**src/rtl/traffic_light_if.sv**
```systemverilog
// Lamp/countdown bundle for traffic_light_ctrl; master is the controller side,
// slave is the road-side environment that raises crossing requests.
interface traffic_light_if #(
  parameter int unsigned NUM_PHASES = 2,
  parameter int unsigned CNT_W      = 8
);
  localparam int unsigned PhW = ($clog2(NUM_PHASES) > 1) ? $clog2(NUM_PHASES) : 1;

  logic [NUM_PHASES-1:0] pass_request;
  logic [CNT_W-1:0]      clock;
  logic [PhW-1:0]        phase;
  logic [NUM_PHASES-1:0] red;
  logic [NUM_PHASES-1:0] yellow;
  logic [NUM_PHASES-1:0] green;

  modport master (
    input  pass_request,
    output clock,
    output phase,
    output red,
    output yellow,
    output green
  );

  modport slave (
    output pass_request,
    input  clock,
    input  phase,
    input  red,
    input  yellow,
    input  green
  );
endinterface

```
**src/rtl/traffic_light_ctrl.sv**
```systemverilog
// Multi-phase traffic light sequencer: GREEN -> YELLOW -> ALLRED per phase, with
// request-driven green shortening. Define TL_DEMAND_SKIP_EN for demand-based phase skipping.
module traffic_light_ctrl #(
  parameter int unsigned NUM_PHASES = 2,
  parameter int unsigned CNT_W      = 8,
  parameter int unsigned GREEN_T    = 60,
  parameter int unsigned YELLOW_T   = 5,
  parameter int unsigned ALLRED_T   = 2,
  parameter int unsigned PASS_T     = 10
) (
  input  logic           clk,
  input  logic           rst_n,
  traffic_light_if.master tl
);
  localparam int unsigned PhW = ($clog2(NUM_PHASES) > 1) ? $clog2(NUM_PHASES) : 1;

  typedef enum logic [1:0] {StIdle, StGreen, StYellow, StAllRed} state_e;

  state_e                state_q, state_d;
  logic [PhW-1:0]        phase_q, phase_d, next_phase;
  logic [CNT_W-1:0]      cnt_q, cnt_d;
  logic [NUM_PHASES-1:0] red_q, red_d;
  logic [NUM_PHASES-1:0] yellow_q, yellow_d;
  logic [NUM_PHASES-1:0] green_q, green_d;
  logic                  other_req;
  logic                  cnt_last;

  assign cnt_last = (cnt_q == CNT_W'(1));

  // Only requests from phases that are currently held at red may cut the green short.
  always_comb begin
    other_req = 1'b0;
    for (int i = 0; i < NUM_PHASES; i++) begin
      if (tl.pass_request[i] && (PhW'(i) != phase_q)) begin
        other_req = 1'b1;
      end
    end
  end

`ifdef TL_DEMAND_SKIP_EN
  logic [NUM_PHASES-1:0] pending_q, pending_d;
  int unsigned           cur_ph;
  int unsigned           dist;
  int unsigned           best;

  // Nearest pending phase going round from phase+1; the current phase is the last resort.
  always_comb begin
    next_phase = phase_q;
    cur_ph     = 32'(phase_q);
    dist       = 0;
    best       = NUM_PHASES + 1;
    for (int unsigned i = 0; i < NUM_PHASES; i++) begin
      if (i > cur_ph) begin
        dist = i - cur_ph;
      end else begin
        dist = i + NUM_PHASES - cur_ph;
      end
      if (pending_q[i] && (dist < best)) begin
        best       = dist;
        next_phase = PhW'(i);
      end
    end
  end

  always_comb begin
    pending_d = pending_q | tl.pass_request;
    for (int i = 0; i < NUM_PHASES; i++) begin
      if ((state_d == StGreen) && (state_q != StGreen) && (PhW'(i) == phase_d)) begin
        pending_d[i] = 1'b0;
      end
    end
  end

  always_ff @(posedge clk or negedge rst_n) begin
    if (!rst_n) begin
      pending_q <= '0;
    end else begin
      pending_q <= pending_d;
    end
  end
`else
  always_comb begin
    if (phase_q == PhW'(NUM_PHASES - 1)) begin
      next_phase = '0;
    end else begin
      next_phase = phase_q + PhW'(1);
    end
  end
`endif

  always_comb begin
    state_d = state_q;
    phase_d = phase_q;
    cnt_d   = cnt_q;
    case (state_q)
      StIdle: begin
        state_d = StGreen;
        phase_d = '0;
        cnt_d   = CNT_W'(GREEN_T);
      end
      StGreen: begin
        if (cnt_last) begin
          state_d = StYellow;
          cnt_d   = CNT_W'(YELLOW_T);
        end else if (other_req && (cnt_q > CNT_W'(PASS_T))) begin
          cnt_d = CNT_W'(PASS_T);
        end else begin
          cnt_d = cnt_q - CNT_W'(1);
        end
      end
      StYellow: begin
        if (cnt_last) begin
          state_d = StAllRed;
          cnt_d   = CNT_W'(ALLRED_T);
        end else begin
          cnt_d = cnt_q - CNT_W'(1);
        end
      end
      StAllRed: begin
        if (cnt_last) begin
          state_d = StGreen;
          phase_d = next_phase;
          cnt_d   = CNT_W'(GREEN_T);
        end else begin
          cnt_d = cnt_q - CNT_W'(1);
        end
      end
      default: begin
        state_d = StIdle;
        phase_d = '0;
        cnt_d   = '0;
      end
    endcase
  end

  // Lamps are decoded from the next state so the registered drives line up with state_q.
  always_comb begin
    red_d    = '0;
    yellow_d = '0;
    green_d  = '0;
    for (int i = 0; i < NUM_PHASES; i++) begin
      if ((state_d == StGreen) && (PhW'(i) == phase_d)) begin
        green_d[i] = 1'b1;
      end else if ((state_d == StYellow) && (PhW'(i) == phase_d)) begin
        yellow_d[i] = 1'b1;
      end else begin
        red_d[i] = 1'b1;
      end
    end
  end

  always_ff @(posedge clk or negedge rst_n) begin
    if (!rst_n) begin
      state_q  <= StIdle;
      phase_q  <= '0;
      cnt_q    <= '0;
      red_q    <= '1;
      yellow_q <= '0;
      green_q  <= '0;
    end else begin
      state_q  <= state_d;
      phase_q  <= phase_d;
      cnt_q    <= cnt_d;
      red_q    <= red_d;
      yellow_q <= yellow_d;
      green_q  <= green_d;
    end
  end

  assign tl.clock  = cnt_q;
  assign tl.phase  = phase_q;
  assign tl.red    = red_q;
  assign tl.yellow = yellow_q;
  assign tl.green  = green_q;

endmodule

```
**src/flat_wrapper.sv**
```systemverilog
// flat-port wrapper written by rule: the top's interface ports become plain ports
module traffic_light_ctrl_flat 
#(
  parameter int unsigned NUM_PHASES = 2,
  parameter int unsigned CNT_W      = 8,
  parameter int unsigned GREEN_T    = 60,
  parameter int unsigned YELLOW_T   = 5,
  parameter int unsigned ALLRED_T   = 2,
  parameter int unsigned PASS_T     = 10
)
  (clk, rst_n, tl_pass_request, tl_clock, tl_phase, tl_red, tl_yellow, tl_green);
  traffic_light_if #(.NUM_PHASES(NUM_PHASES), .CNT_W(CNT_W)) tl_i ();
  input  logic clk;
  input  logic rst_n;
  input wire logic [$bits(tl_i.pass_request)-1:0] tl_pass_request;
  output wire logic [$bits(tl_i.clock)-1:0] tl_clock;
  output wire logic [$bits(tl_i.phase)-1:0] tl_phase;
  output wire logic [$bits(tl_i.red)-1:0] tl_red;
  output wire logic [$bits(tl_i.yellow)-1:0] tl_yellow;
  output wire logic [$bits(tl_i.green)-1:0] tl_green;
  assign tl_i.pass_request = tl_pass_request;
  assign tl_clock = tl_i.clock;
  assign tl_phase = tl_i.phase;
  assign tl_red = tl_i.red;
  assign tl_yellow = tl_i.yellow;
  assign tl_green = tl_i.green;
  traffic_light_ctrl #(.NUM_PHASES(NUM_PHASES), .CNT_W(CNT_W), .GREEN_T(GREEN_T), .YELLOW_T(YELLOW_T), .ALLRED_T(ALLRED_T), .PASS_T(PASS_T)) u_core (.clk(clk), .rst_n(rst_n), .tl(tl_i));
endmodule
```
**config.mk**
```make
export PLATFORM = asap7
export DESIGN_NAME = traffic_light_ctrl_flat
export DESIGN_NICKNAME = d
export VERILOG_FILES = /design/src/rtl/traffic_light_if.sv /design/src/rtl/traffic_light_ctrl.sv /design/src/flat_wrapper.sv
export SDC_FILE = /design/constraint.sdc
export NUM_CORES = 1
export LEC_CHECK = 0
export ABC_AREA = 1
export BUFFER_PORTS_ARGS = -buffer_cell BUFx2_ASAP7_75t_R
export CAP_MARGIN = 20
export CORE_MARGIN = 1
export CORE_UTILIZATION = 40
export CORNER = TC
export CTS_CLUSTER_DIAMETER = 5
export CTS_CLUSTER_SIZE = 25
export DETAILED_ROUTE_END_ITERATION = 16
export MAX_ROUTING_LAYER = M5
export PLACE_DENSITY_LB_ADDON = 0.1
export RECOVER_POWER = 25
export SYNTH_ARGS = -nofsm -noshare
export SYNTH_HDL_FRONTEND = slang
export SYNTH_SLANG_ARGS = --single-unit
```
**constraint.sdc**
```tcl
# times in ps, capacitances in fF
create_clock -name clk -period 719 [get_ports clk]
set_input_delay 143.8 -clock clk [delete_from_list [all_inputs] [get_ports clk]]
set_output_delay 143.8 -clock clk [all_outputs]
set_load 2 [all_outputs]
```
==> results of run 1 <==
[worst min-delay path by stage]
stage / start / endpoint / slack [ps] / cells after the start
after floorplan: u_core.tl.clock[5]$_DFF_PN0_ / u_core.tl.clock[5]$_DFF_PN0_ / 83 / 3
after global placement: u_core.tl.clock[5]$_DFF_PN0_ / u_core.tl.clock[5]$_DFF_PN0_ / 87 / 3
after detailed placement: u_core.tl.clock[5]$_DFF_PN0_ / u_core.tl.clock[5]$_DFF_PN0_ / 89 / 3
after CTS: u_core.tl.clock[5]$_DFF_PN0_ / u_core.tl.clock[5]$_DFF_PN0_ / 88 / 3
after global routing: u_core.tl.clock[4]$_DFF_PN0_ / u_core.tl.clock[5]$_DFF_PN0_ / 94 / 3
final: u_core.tl.clock[5]$_DFF_PN0_ / u_core.tl.clock[5]$_DFF_PN0_ / 88 / 3
[tightest hold or removal path: stages, from the launching register on]
cell	delay, ps
DFFASRHQNx1	69
AOI21x1	15
NOR3x1	15
AOI21x1	9
[synth_stat cells, drive strengths merged (2+ instances only)]
cell type	count
INV	27
NOR2	21
DFFASRHQN	17
NAND2	14
AOI21	9
OAI21	8
AO21	5
AND2	4
XOR2	4
BUF	2
NOR3	2
OA21	2
[layer usage]
layer	up-vias	track usage, %	wire length [µm]
M4	17	1.41	14
M5	0	3.09	14
M6	0	-	0
M7	-	-	0
M1	410	-	-
M3	46	10.3	120
M2	553	11.9	104
[power by group through the flow]
| stage | Clock [mW] | Sequential (mW) | Combinational (mW) |
|---|---|---|---|
| finish | 0.0149 | 0.0588 | 0.106 |
| global route | 0.0163 | 0.0601 | 0.113 |
| CTS | 0.0153 | 0.0591 | 0.107 |
| detailed placement | 0 | 0.0600 | 0.107 |
| global placement | 0 | 0.0597 | 0.107 |
| floorplan | 0 | 0.0555 | 0.0941 |
[flip-flops by register name (all words and copies together) (netlist names)]
register / cells
u_core.tl.red: 2
u_core.state_q: 2
u_core.tl.green: 2
u_core.tl.clock: 8
u_core.tl.phase: 1
u_core.tl.yellow: 2
[cell type report]
type                    count  area (µm²)  share of cell area, %
multi-input cells          72        7.68                   40.3
flip-flops and latches     17        6.44                   33.8
repair buffers             18        1.31                   6.88
inverters                  27        1.31                   6.88
well taps                  44        1.28                   6.72
tie cells                  17       0.744                   3.90
clock buffers               3       0.219                   1.15
clock inverters             1      0.0875                  0.458
[metrics by stage]
stage / cells / hold WS (ps)
finish: 199 / 87.6
global route: 199 / 93.6
CTS: 199 / 87.5
detailed placement: 195 / 89.4
global placement: 195 / 87.2
floorplan: 135 / 83.5
[kinds of logic after synthesis]
kind of cell	after synthesis	synth area share, %
compound gates	24	16.7
xor+xnor	4	4.08
buf+inv	29	9.83
flops	17	41.0
other cells	1	0.278
simple gates	44	28.1
==> impl_metrics.env, run 1 <==
export IMPL_outcome="completed"
export IMPL_routed_wl_um=254
export IMPL_endpoint_kind="output port"
export IMPL_finalHoldViolCount=0
export IMPL_yosys_warnings=1
export IMPL_cpMaxStageDelayCell="DFFASRHQNx1"
export IMPL_drc=0
export IMPL_worst_r2r_path_depth=7
export IMPL_h_tree_depth=1
export IMPL_first_pass_iters=2
export IMPL_vias=1026
export IMPL_insertion_delay_ps=47
export IMPL_critical_path_cell_chain="INVx2 > BUFx2"
export IMPL_cts_resized=0
export IMPL_startpoint="u_core.tl.phase$_DFF_PN0_"
export IMPL_postCtsSetupRepairBufs=0
export IMPL_internal_power_mw=0.0909
export IMPL_critical_path_top_delay_family="flip-flops"
export IMPL_critical_path_buf_inv_count=2
export IMPL_cts_buffers=3
export IMPL_io_pins=19
export IMPL_p_per_area_nw_per_um2=9430
export IMPL_r2r_start="u_core.tl.clock[2]$_DFF_PN0_"
export IMPL_layout_commonest_cell="INVx1"
export IMPL_n_antenna_cell=0
export IMPL_synth_area_leaders="DFFASRHQNx1, NOR2x1, AOI21x1"
export IMPL_placed_cell_area_um2=18.8
export IMPL_synth_cells=119
export IMPL_leakage_nw=12.3
export IMPL_crit_path_max_incr_delay_ps=89
export IMPL_crit_end="tl_phase"
export IMPL_holdCritPathClass="flop to flop"
export IMPL_ys_seq_elements=17
export IMPL_final_cell_mix="INVx1, BUFx2, NOR2x1"
export IMPL_cp_depth=2
export IMPL_detail_route_antenna_nets=0
export IMPL_reg2reg_to="u_core.tl.green[1]$_DFF_PN0_"
export IMPL_grt_pass1_wl_um=459
export IMPL_power_mw=0.180
export IMPL_area_delta_synth_final_pct=21.4
export IMPL_core_area_um2=36.9
export IMPL_crit_path_start_kind="flop"
export IMPL_cts_max_path_buffers=2
export IMPL_die_area_um2=68.4
export IMPL_initial_utilization_pct=42.6
export IMPL_grt_max_degree=18
export IMPL_finalWeightedCongestion=0.543
export IMPL_yosysSeqAreaShare_pct=41.0
export IMPL_drive_gt1_share_pct=27.1
export IMPL_slew_violations=0
export IMPL_nFillCells=220
export IMPL_switching_share_pct=49.5
export IMPL_yosysTopAreaCellShare_pct=41.0
export IMPL_dieWidth_um=8.27
export IMPL_via_per_inst=5.16
export IMPL_synth_area_per_cell_um2=0.132
export IMPL_pre_cts_ws_ps=414
export IMPL_die_height_um=8.27
export IMPL_cp_required_ps=575
export IMPL_fin_setup_tns_ps=0
export IMPL_grt_overflow=0
export IMPL_fin_util_pct=51.7
export IMPL_relSlewSlack_pct=72.8
export IMPL_cap_violations=0
export IMPL_clock_sinks=17
export IMPL_syn_area_um2=15.7
export IMPL_synth_top_cell_by_area="DFFASRHQNx1"
export IMPL_grtUsageTotal_pct=7.08
export IMPL_cts_hold_buf=0
export IMPL_finClkSkew_ps=4.77
export IMPL_combPwrFrac_pct=59.1
export IMPL_fin_nets=160
export IMPL_tritoncts="built"
export IMPL_finalCritPeriodShare_pct=45.8
export IMPL_rsz0062_at_grt="false"
export IMPL_grt_pass1_vias=1026
export IMPL_fin_crit_ps=329
export IMPL_wire_per_inst_um=1.28
export IMPL_reg2reg_setup_slack_ps=458
export IMPL_irDropWorstVdd_mv=2.34
export IMPL_dp_hpwl_um=208
export IMPL_ys_types=23
export IMPL_cts_clk_slew_worst_paths_ps=34
export IMPL_io_buffers=18
export IMPL_clock_fmax_ghz=3.04
export IMPL_fin_ws_ps=390
export IMPL_root_buffer="BUFx2"
export IMPL_ys_flop_type="DFFASRHQNx1"
export IMPL_first_iter_violations=3
export IMPL_worst_path_max_fanout=5
export IMPL_worstSetupPathType="flop to output port"
export IMPL_fin_area_um2=19.1
export IMPL_power_switching_mw=0.0891
export IMPL_worst_pin_slew_ps=86.9
export IMPL_power_frac_seq_pct=32.7
export IMPL_arrival_ps=186
export IMPL_setup_violations=0
export IMPL_clockPowerShare_pct=8.3
export IMPL_async_reset_ff_share_pct=100
export IMPL_rows=22
(Power assumes the default switching activity.)
==> inputs of run 2 (changes only) <==
--- a/config.mk
+++ b/config.mk
@@ -5,7 +5,7 @@
 export SDC_FILE = /design/constraint.sdc
 export NUM_CORES = 1
 export LEC_CHECK = 0
-export ABC_AREA = 1
+export ABC_AREA = 0
 export BUFFER_PORTS_ARGS = -buffer_cell BUFx2_ASAP7_75t_R
 export CAP_MARGIN = 20
 export CORE_MARGIN = 1
==> constraint.sdc (replaced) <==
# times in ps, capacitances in fF
create_clock -name clk -period 330 [get_ports clk]
set_input_delay 66 -clock clk [delete_from_list [all_inputs] [get_ports clk]]
set_output_delay 66 -clock clk [all_outputs]
set_load 2 [all_outputs]
==> run 2 against run 1 <==
Effect of this change: synthesized area is 7.4% lower; combinational power is 81% higher; critical endpoint unchanged; synthesized cell count is 13% lower; global-route usage is 0.20 points lower; highest routed layer unchanged; critical path type unchanged; first-iteration DRC count grew to 11 times the previous value; flip-flop and latch count stayed put; sequential share of layout area is 2.1 points higher; critical path depth stayed put; clock skew is 0.62 ps lower.
==> impl_metrics.env, run 2 <==
export IMPL_yosysSeqAreaShare_pct=44.3
export IMPL_synth_commonest_cells="DFFASRHQNx1, INVx1"
export IMPL_fin_hold_ws_ps=24.8
export IMPL_fin_nets=145
export IMPL_die_area_um2=64.5
export IMPL_cts_clk_slew_worst_paths_ps=30
export IMPL_finalWeightedCongestion=0.492
export IMPL_nFillCells=197
export IMPL_dp_hpwl_um=205
export IMPL_async_reset_ff_share_pct=100
export IMPL_clock_fmax_ghz=3.80
export IMPL_dieWidth_um=8.03
export IMPL_clock_sinks=17
export IMPL_detail_route_antenna_nets=0
export IMPL_fin_util_pct=50.5
export IMPL_cts_buffers=3
export IMPL_syn_area_um2=14.6
export IMPL_outcome="completed"
export IMPL_cp_required_ps=264
export IMPL_ys_types=31
export IMPL_irDropWorstVdd_mv=3.56
export IMPL_crit_path_start_kind="flop"
export IMPL_yosysMostFrequentCell="DFFASRHQNx1"
export IMPL_wire_per_inst_um=1.47
export IMPL_tritoncts="built"
export IMPL_die_height_um=8.03
export IMPL_slew_violations=0
export IMPL_arrival_ps=197
export IMPL_p_per_area_nw_per_um2=19100
export IMPL_switching_share_pct=40.8
export IMPL_synth_area_leaders="DFFASRHQNx1, XNOR2x2, INVx1"
export IMPL_ys_seq_elements=17
export IMPL_finalCritPeriodShare_pct=79.8
export IMPL_drive_gt1_share_pct=35.7
export IMPL_layout_commonest_cell="BUFx2"
export IMPL_area_delta_synth_final_pct=23.5
export IMPL_grt_max_degree=18
export IMPL_io_pins=19
export IMPL_cts_resized=0
export IMPL_ys_flop_type="DFFASRHQNx1"
export IMPL_postCtsSetupRepairBufs=0
export IMPL_insertion_delay_ps=44
export IMPL_drc=0
export IMPL_h_tree_depth=1
export IMPL_finClkSkew_ps=4.15
export IMPL_largest_reg_flops=8
export IMPL_first_pass_iters=2
export IMPL_rsz0062_at_grt="false"
export IMPL_clockPowerShare_pct=9.0
export IMPL_grt_pass1_wl_um=435
export IMPL_setup_violations=0
export IMPL_cts_max_path_buffers=2
export IMPL_synth_cells=104
export IMPL_worst_pin_slew_ps=78.0
export IMPL_leakage_nw=12.4
export IMPL_first_iter_violations=33
export IMPL_root_buffer="BUFx2"
export IMPL_reg2reg_setup_slack_ps=70
export IMPL_internal_power_mw=0.203
export IMPL_relSlewSlack_pct=75.6
export IMPL_via_per_inst=5.60
export IMPL_power_frac_seq_pct=35.0
export IMPL_reg2reg_to="u_core.tl.green[0]$_DFF_PN0_"
export IMPL_core_area_um2=35.6
export IMPL_yosys_warnings=1
export IMPL_synth_top_cell_by_area="DFFASRHQNx1"
export IMPL_cap_violations=0
export IMPL_grt_overflow=0
export IMPL_worstSetupPathType="flop to output port"
export IMPL_grtUsageTotal_pct=6.88
export IMPL_endpoint_kind="output port"
export IMPL_worst_r2r_path_depth=4
export IMPL_combPwrFrac_pct=56.0
export IMPL_dp_cells=180
export IMPL_fin_crit_ps=263
export IMPL_finalHoldViolCount=0
export IMPL_yosysTopAreaCellShare_pct=44.3
export IMPL_final_cell_mix="BUFx2, DFFASRHQNx1, TIEHIx1"
export IMPL_routed_wl_um=270
export IMPL_synth_area_per_cell_um2=0.140
export IMPL_multi_input_area_um2=6.93
export IMPL_final_cells=184
export IMPL_vias=1031
export IMPL_final_seq_area_um2=6.44
export IMPL_worst_path_max_fanout=8
export IMPL_fin_setup_tns_ps=0
export IMPL_rows=22
export IMPL_r2r_start="u_core.tl.clock[4]$_DFF_PN0_"
export IMPL_n_antenna_cell=0
export IMPL_initial_utilization_pct=40.9
export IMPL_holdCritPathClass="primary input to asynchronous set/reset pin"
export IMPL_power_switching_mw=0.140
export IMPL_cts_hold_buf=0
export IMPL_grt_pass1_vias=939
export IMPL_io_buffers=18
[run 2: changes by cell type after synthesis, moves of 5 or more]
cell / delta
AND4x1: +5
OAI21x1: -7
NOR2x1: -17
XNOR2x2: +5
INVx1: -7
AND3x1: +6
AOI21x1: -8
[run 2: worst max-delay path, cell delays in order, from the launching register on]
cell and delay (ps):
DFFASRHQNx1 90, INVx2 33, BUFx2 29
[run 2: kinds of logic (layout without fill, tap and decap cells)]
family / count (synthesis) / count (layout) / share of synthesized area, %
AND/OR/NAND/NOR: 35 / 35 / 22.2
AO/OA/AOI/OAI: 23 / 23 / 17.5
buffers and inverters: 21 / 41 / 7.82
flip-flops: 17 / 17 / 44.3
XOR/XNOR: 7 / 7 / 7.82
other: 1 / 17 / 0.301
[run 2: worst max-delay path by stage]
| stage | start | end | slack [ps] | cells after the start |
|---|---|---|---|---|
| after floorplan | u_core.tl.clock[1]$_DFF_PN0_ | u_core.tl.clock[7]$_DFF_PN0_ | 89 | 4 |
| after global placement | u_core.tl.clock[4]$_DFF_PN0_ | u_core.tl.clock[3]$_DFF_PN0_ | 76 | 4 |
| after detailed placement | u_core.tl.clock[4]$_DFF_PN0_ | u_core.tl.phase$_DFF_PN0_ | 73 | 4 |
| after CTS | u_core.tl.phase$_DFF_PN0_ | tl_phase | 65 | 2 |
| after global routing | u_core.tl.phase$_DFF_PN0_ | tl_phase | 58 | 2 |
| final | u_core.tl.phase$_DFF_PN0_ | tl_phase | 67 | 2 |
[run 2: final cells by class]
type / instances / area share, %
clock buffers: 4 / 1.62
inverters: 17 / 4.46
multi-input cells: 65 / 38.5
flip-flops and latches: 17 / 35.8
well taps: 44 / 7.14
tie cells: 17 / 4.14
repair buffers: 20 / 8.27
[run 2: power groups by stage]
stage	Sequential, mW	Clock (mW)	Combinational, mW
after floorplan	0.115	0	0.160
final	0.120	0.0310	0.192
after CTS	0.120	0.0324	0.193
after global placement	0.122	0	0.192
after detailed placement	0.122	0	0.192
after global routing	0.122	0.0335	0.201
[run 2: per-stage QoR]
stage	cell area, µm²	power, mW	setup WS (ps)
5_1_grt	18.0	0.357	57.5
6_report	18.0	0.343	66.7
3_5_place_dp	17.7	0.314	72.9
2_1_floorplan	15.3	0.274	88.8
4_1_cts	18.0	0.346	65.2
3_3_place_gp	17.7	0.313	75.7
[run 2: per-layer routing]
metal	vias up	track usage, %	routed length (µm)
M3	51	10.7	132
M2	558	11.3	108
M5	0	2.51	14
M6	0	-	0
M1	405	-	-
M7	-	-	0
M4	17	1.32	15
==> inputs of run 3 (changes only) <==
--- a/config.mk
+++ b/config.mk
@@ -5,7 +5,7 @@
 export SDC_FILE = /design/constraint.sdc
 export NUM_CORES = 1
 export LEC_CHECK = 0
-export ABC_AREA = 0
+export ABC_AREA = 1
 export BUFFER_PORTS_ARGS = -buffer_cell BUFx2_ASAP7_75t_R
 export CAP_MARGIN = 20
 export CORE_MARGIN = 1
==> constraint.sdc (replaced) <==
# times in ps, capacitances in fF
create_clock -name clk -period 230 [get_ports clk]
set_input_delay 46 -clock clk [delete_from_list [all_inputs] [get_ports clk]]
set_output_delay 46 -clock clk [all_outputs]
set_load 2 [all_outputs]
==> run 3 against run 2 <==
Effect of this change: the flow now finishes with violations (setup timing); count of clock-buffer cells in the layout fell by 1; clock power rose by 55%; via count rose by 6.6%; register-to-register slack got worse by 80 ps; die area rose by 6.0%; cell area rose by 24%; flip-flop and latch count did not move; critical endpoint is now u_core.tl.yellow[0]$_DFF_PN0_.
==> impl_metrics.env, run 3 (synthesis results as in run 1) <==
export IMPL_grt_overflow=0
export IMPL_clock_sinks=17
export IMPL_drt_m2_wl_um=114
export IMPL_finalCritPeriodShare_pct=104
export IMPL_tritoncts="built"
export IMPL_cp_required_ps=261
export IMPL_core_area_um2=36.9
export IMPL_root_buffer="BUFx2"
export IMPL_fin_hold_ws_ps=15.2
export IMPL_fin_crit_ps=240
export IMPL_grt_pass1_wl_um=466
export IMPL_grtUsageTotal_pct=7.01
export IMPL_worst_pin_slew_ps=78.2
export IMPL_first_pass_iters=2
export IMPL_rsz0062_at_grt="true"
export IMPL_insertion_delay_ps=47
export IMPL_rows=22
export IMPL_grt_util_m3_pct=10.9
export IMPL_final_cell_mix="BUFx3, NOR2x1, BUFx2"
export IMPL_finClkSkew_ps=4.32
export IMPL_layout_commonest_cell="BUFx3"
export IMPL_die_height_um=8.27
export IMPL_setup_violations=8
export IMPL_cts_clk_slew_worst_paths_ps=36
export IMPL_grt_max_degree=18
export IMPL_drc=0
export IMPL_pre_cts_ws_ps=-6.30
export IMPL_finalHoldViolCount=0
export IMPL_grt_use_m2_pct=11.9
export IMPL_wire_per_inst_um=1.22
export IMPL_cts_max_path_buffers=2
export IMPL_via_per_inst=4.84
export IMPL_die_area_um2=68.4
export IMPL_cap_violations=0
export IMPL_placed_cell_area_um2=20.7
export IMPL_clock_fmax_ghz=4.17
export IMPL_fin_setup_tns_ps=-42.5
export IMPL_dieWidth_um=8.27
export IMPL_largest_reg_flops=8
export IMPL_grt_pass1_vias=1098
export IMPL_violations="setup timing"
export IMPL_drive_gt1_share_pct=43.7
export IMPL_finalWeightedCongestion=0.541
export IMPL_arrival_ps=271
export IMPL_grt_use_m4_pct=1.17
export IMPL_io_pins=19
export IMPL_crit_path_start_kind="flop"
export IMPL_routed_wl_um=278
export IMPL_holdCritPathClass="primary input to asynchronous set/reset pin"
export IMPL_worst_path_max_fanout=4
export IMPL_slew_violations=0
export IMPL_relSlewSlack_pct=75.6
export IMPL_irDropWorstVdd_mv=8.33
export IMPL_initial_utilization_pct=42.6
export IMPL_fin_nets=188
export IMPL_cts_buffers=3
export IMPL_worstSetupPathType="flop to flop"
export IMPL_m3_length_um=142
export IMPL_power_mw=0.671
export IMPL_first_iter_violations=15
export IMPL_dp_hpwl_um=224
export IMPL_h_tree_depth=1
export IMPL_detail_route_antenna_nets=0
export IMPL_m4_wirelength_um=12
export IMPL_endpoint_kind="flop"
export IMPL_area_delta_synth_final_pct=41.4
export IMPL_p_per_area_nw_per_um2=30200
export IMPL_fin_area_um2=22.2
export IMPL_vias=1099
export IMPL_io_buffers=18
export IMPL_fin_ws_ps=-9.94
export IMPL_n_antenna_cell=0
export IMPL_leakage_nw=17.9
export IMPL_outcome="complete, but fails checks"
export IMPL_busiest_layer="M2"
-- run 3: final cells by class --
cell class,count,area [µm²]
Tap cell,44,1.28
Inverter,27,1.43
Multi-Input combinational cell,72,7.98
Tie cell,17,0.744
Timing Repair Buffer,46,4.04
Fill cell,219,14.7
Clock buffer,3,0.219
Clock inverter,1,0.0875
Sequential cell,17,6.44
-- run 3: metal layers --
metal / part of all wire [%] / vias to the layer above
M1: - / 466
M5: 3.2 / 0
M6: 0 / 0
M4: 4.3 / 12
M7: 0 / -
M3: 51 / 37
M2: 41 / 584
-- run 3: power breakdown --
| part | switching (mW) | internal (mW) | leakage [nW] |
|---|---|---|---|
| clock | 0.0326 | 0.0157 | 0.307 |
| combinational | 0.249 | 0.211 | 14.7 |
| sequential | 0.0306 | 0.132 | 2.85 |
-- run 3: metrics by stage --
step | std cells | utilization [%]
after global routing | 227 | 60.2
after CTS | 221 | 57.6
after detailed placement | 215 | 56.0
after floorplan | 135 | -
final | 227 | 60.2
after global placement | 215 | 56.0
-- run 3: repair_timing --
action,in CTS,in global routing
endpoints found under the setup margin,12,16
setup buffers,2,5
pin swaps,3,4
resized for setup,5,12
hold endpoints to repair,0,6
hold buffers,0,1
-- run 3: worst paths after layout --
kind                                              startpoint                       endpoint  slack (ps)  depth (start not counted)
max in group asynchronous                              rst_n     u_core.tl.red[1]$_DFF_PN1_         167                          2
worst min register to register  u_core.tl.clock[0]$_DFF_PN0_   u_core.tl.clock[0]$_DFF_PN0_          87                          2
worst min-delay path                                   rst_n   u_core.tl.clock[4]$_DFF_PN0_          15                          2
worst max-delay path            u_core.tl.clock[1]$_DFF_PN0_  u_core.tl.yellow[0]$_DFF_PN0_         -10                          7
min in group clk                          tl_pass_request[0]   u_core.tl.clock[3]$_DFF_PN0_          61                          7
worst max register to register  u_core.tl.clock[1]$_DFF_PN0_  u_core.tl.yellow[0]$_DFF_PN0_         -10                          7
-- run 3: critical path, cell delays in order (launching register included) --
cell and delay (ps):
DFFASRHQNx1 88, NAND2x2 29, NOR2x2 17, NAND2x2 18, NOR2x1 17, NOR3x1 27
INVx3 15, NOR2x1 12
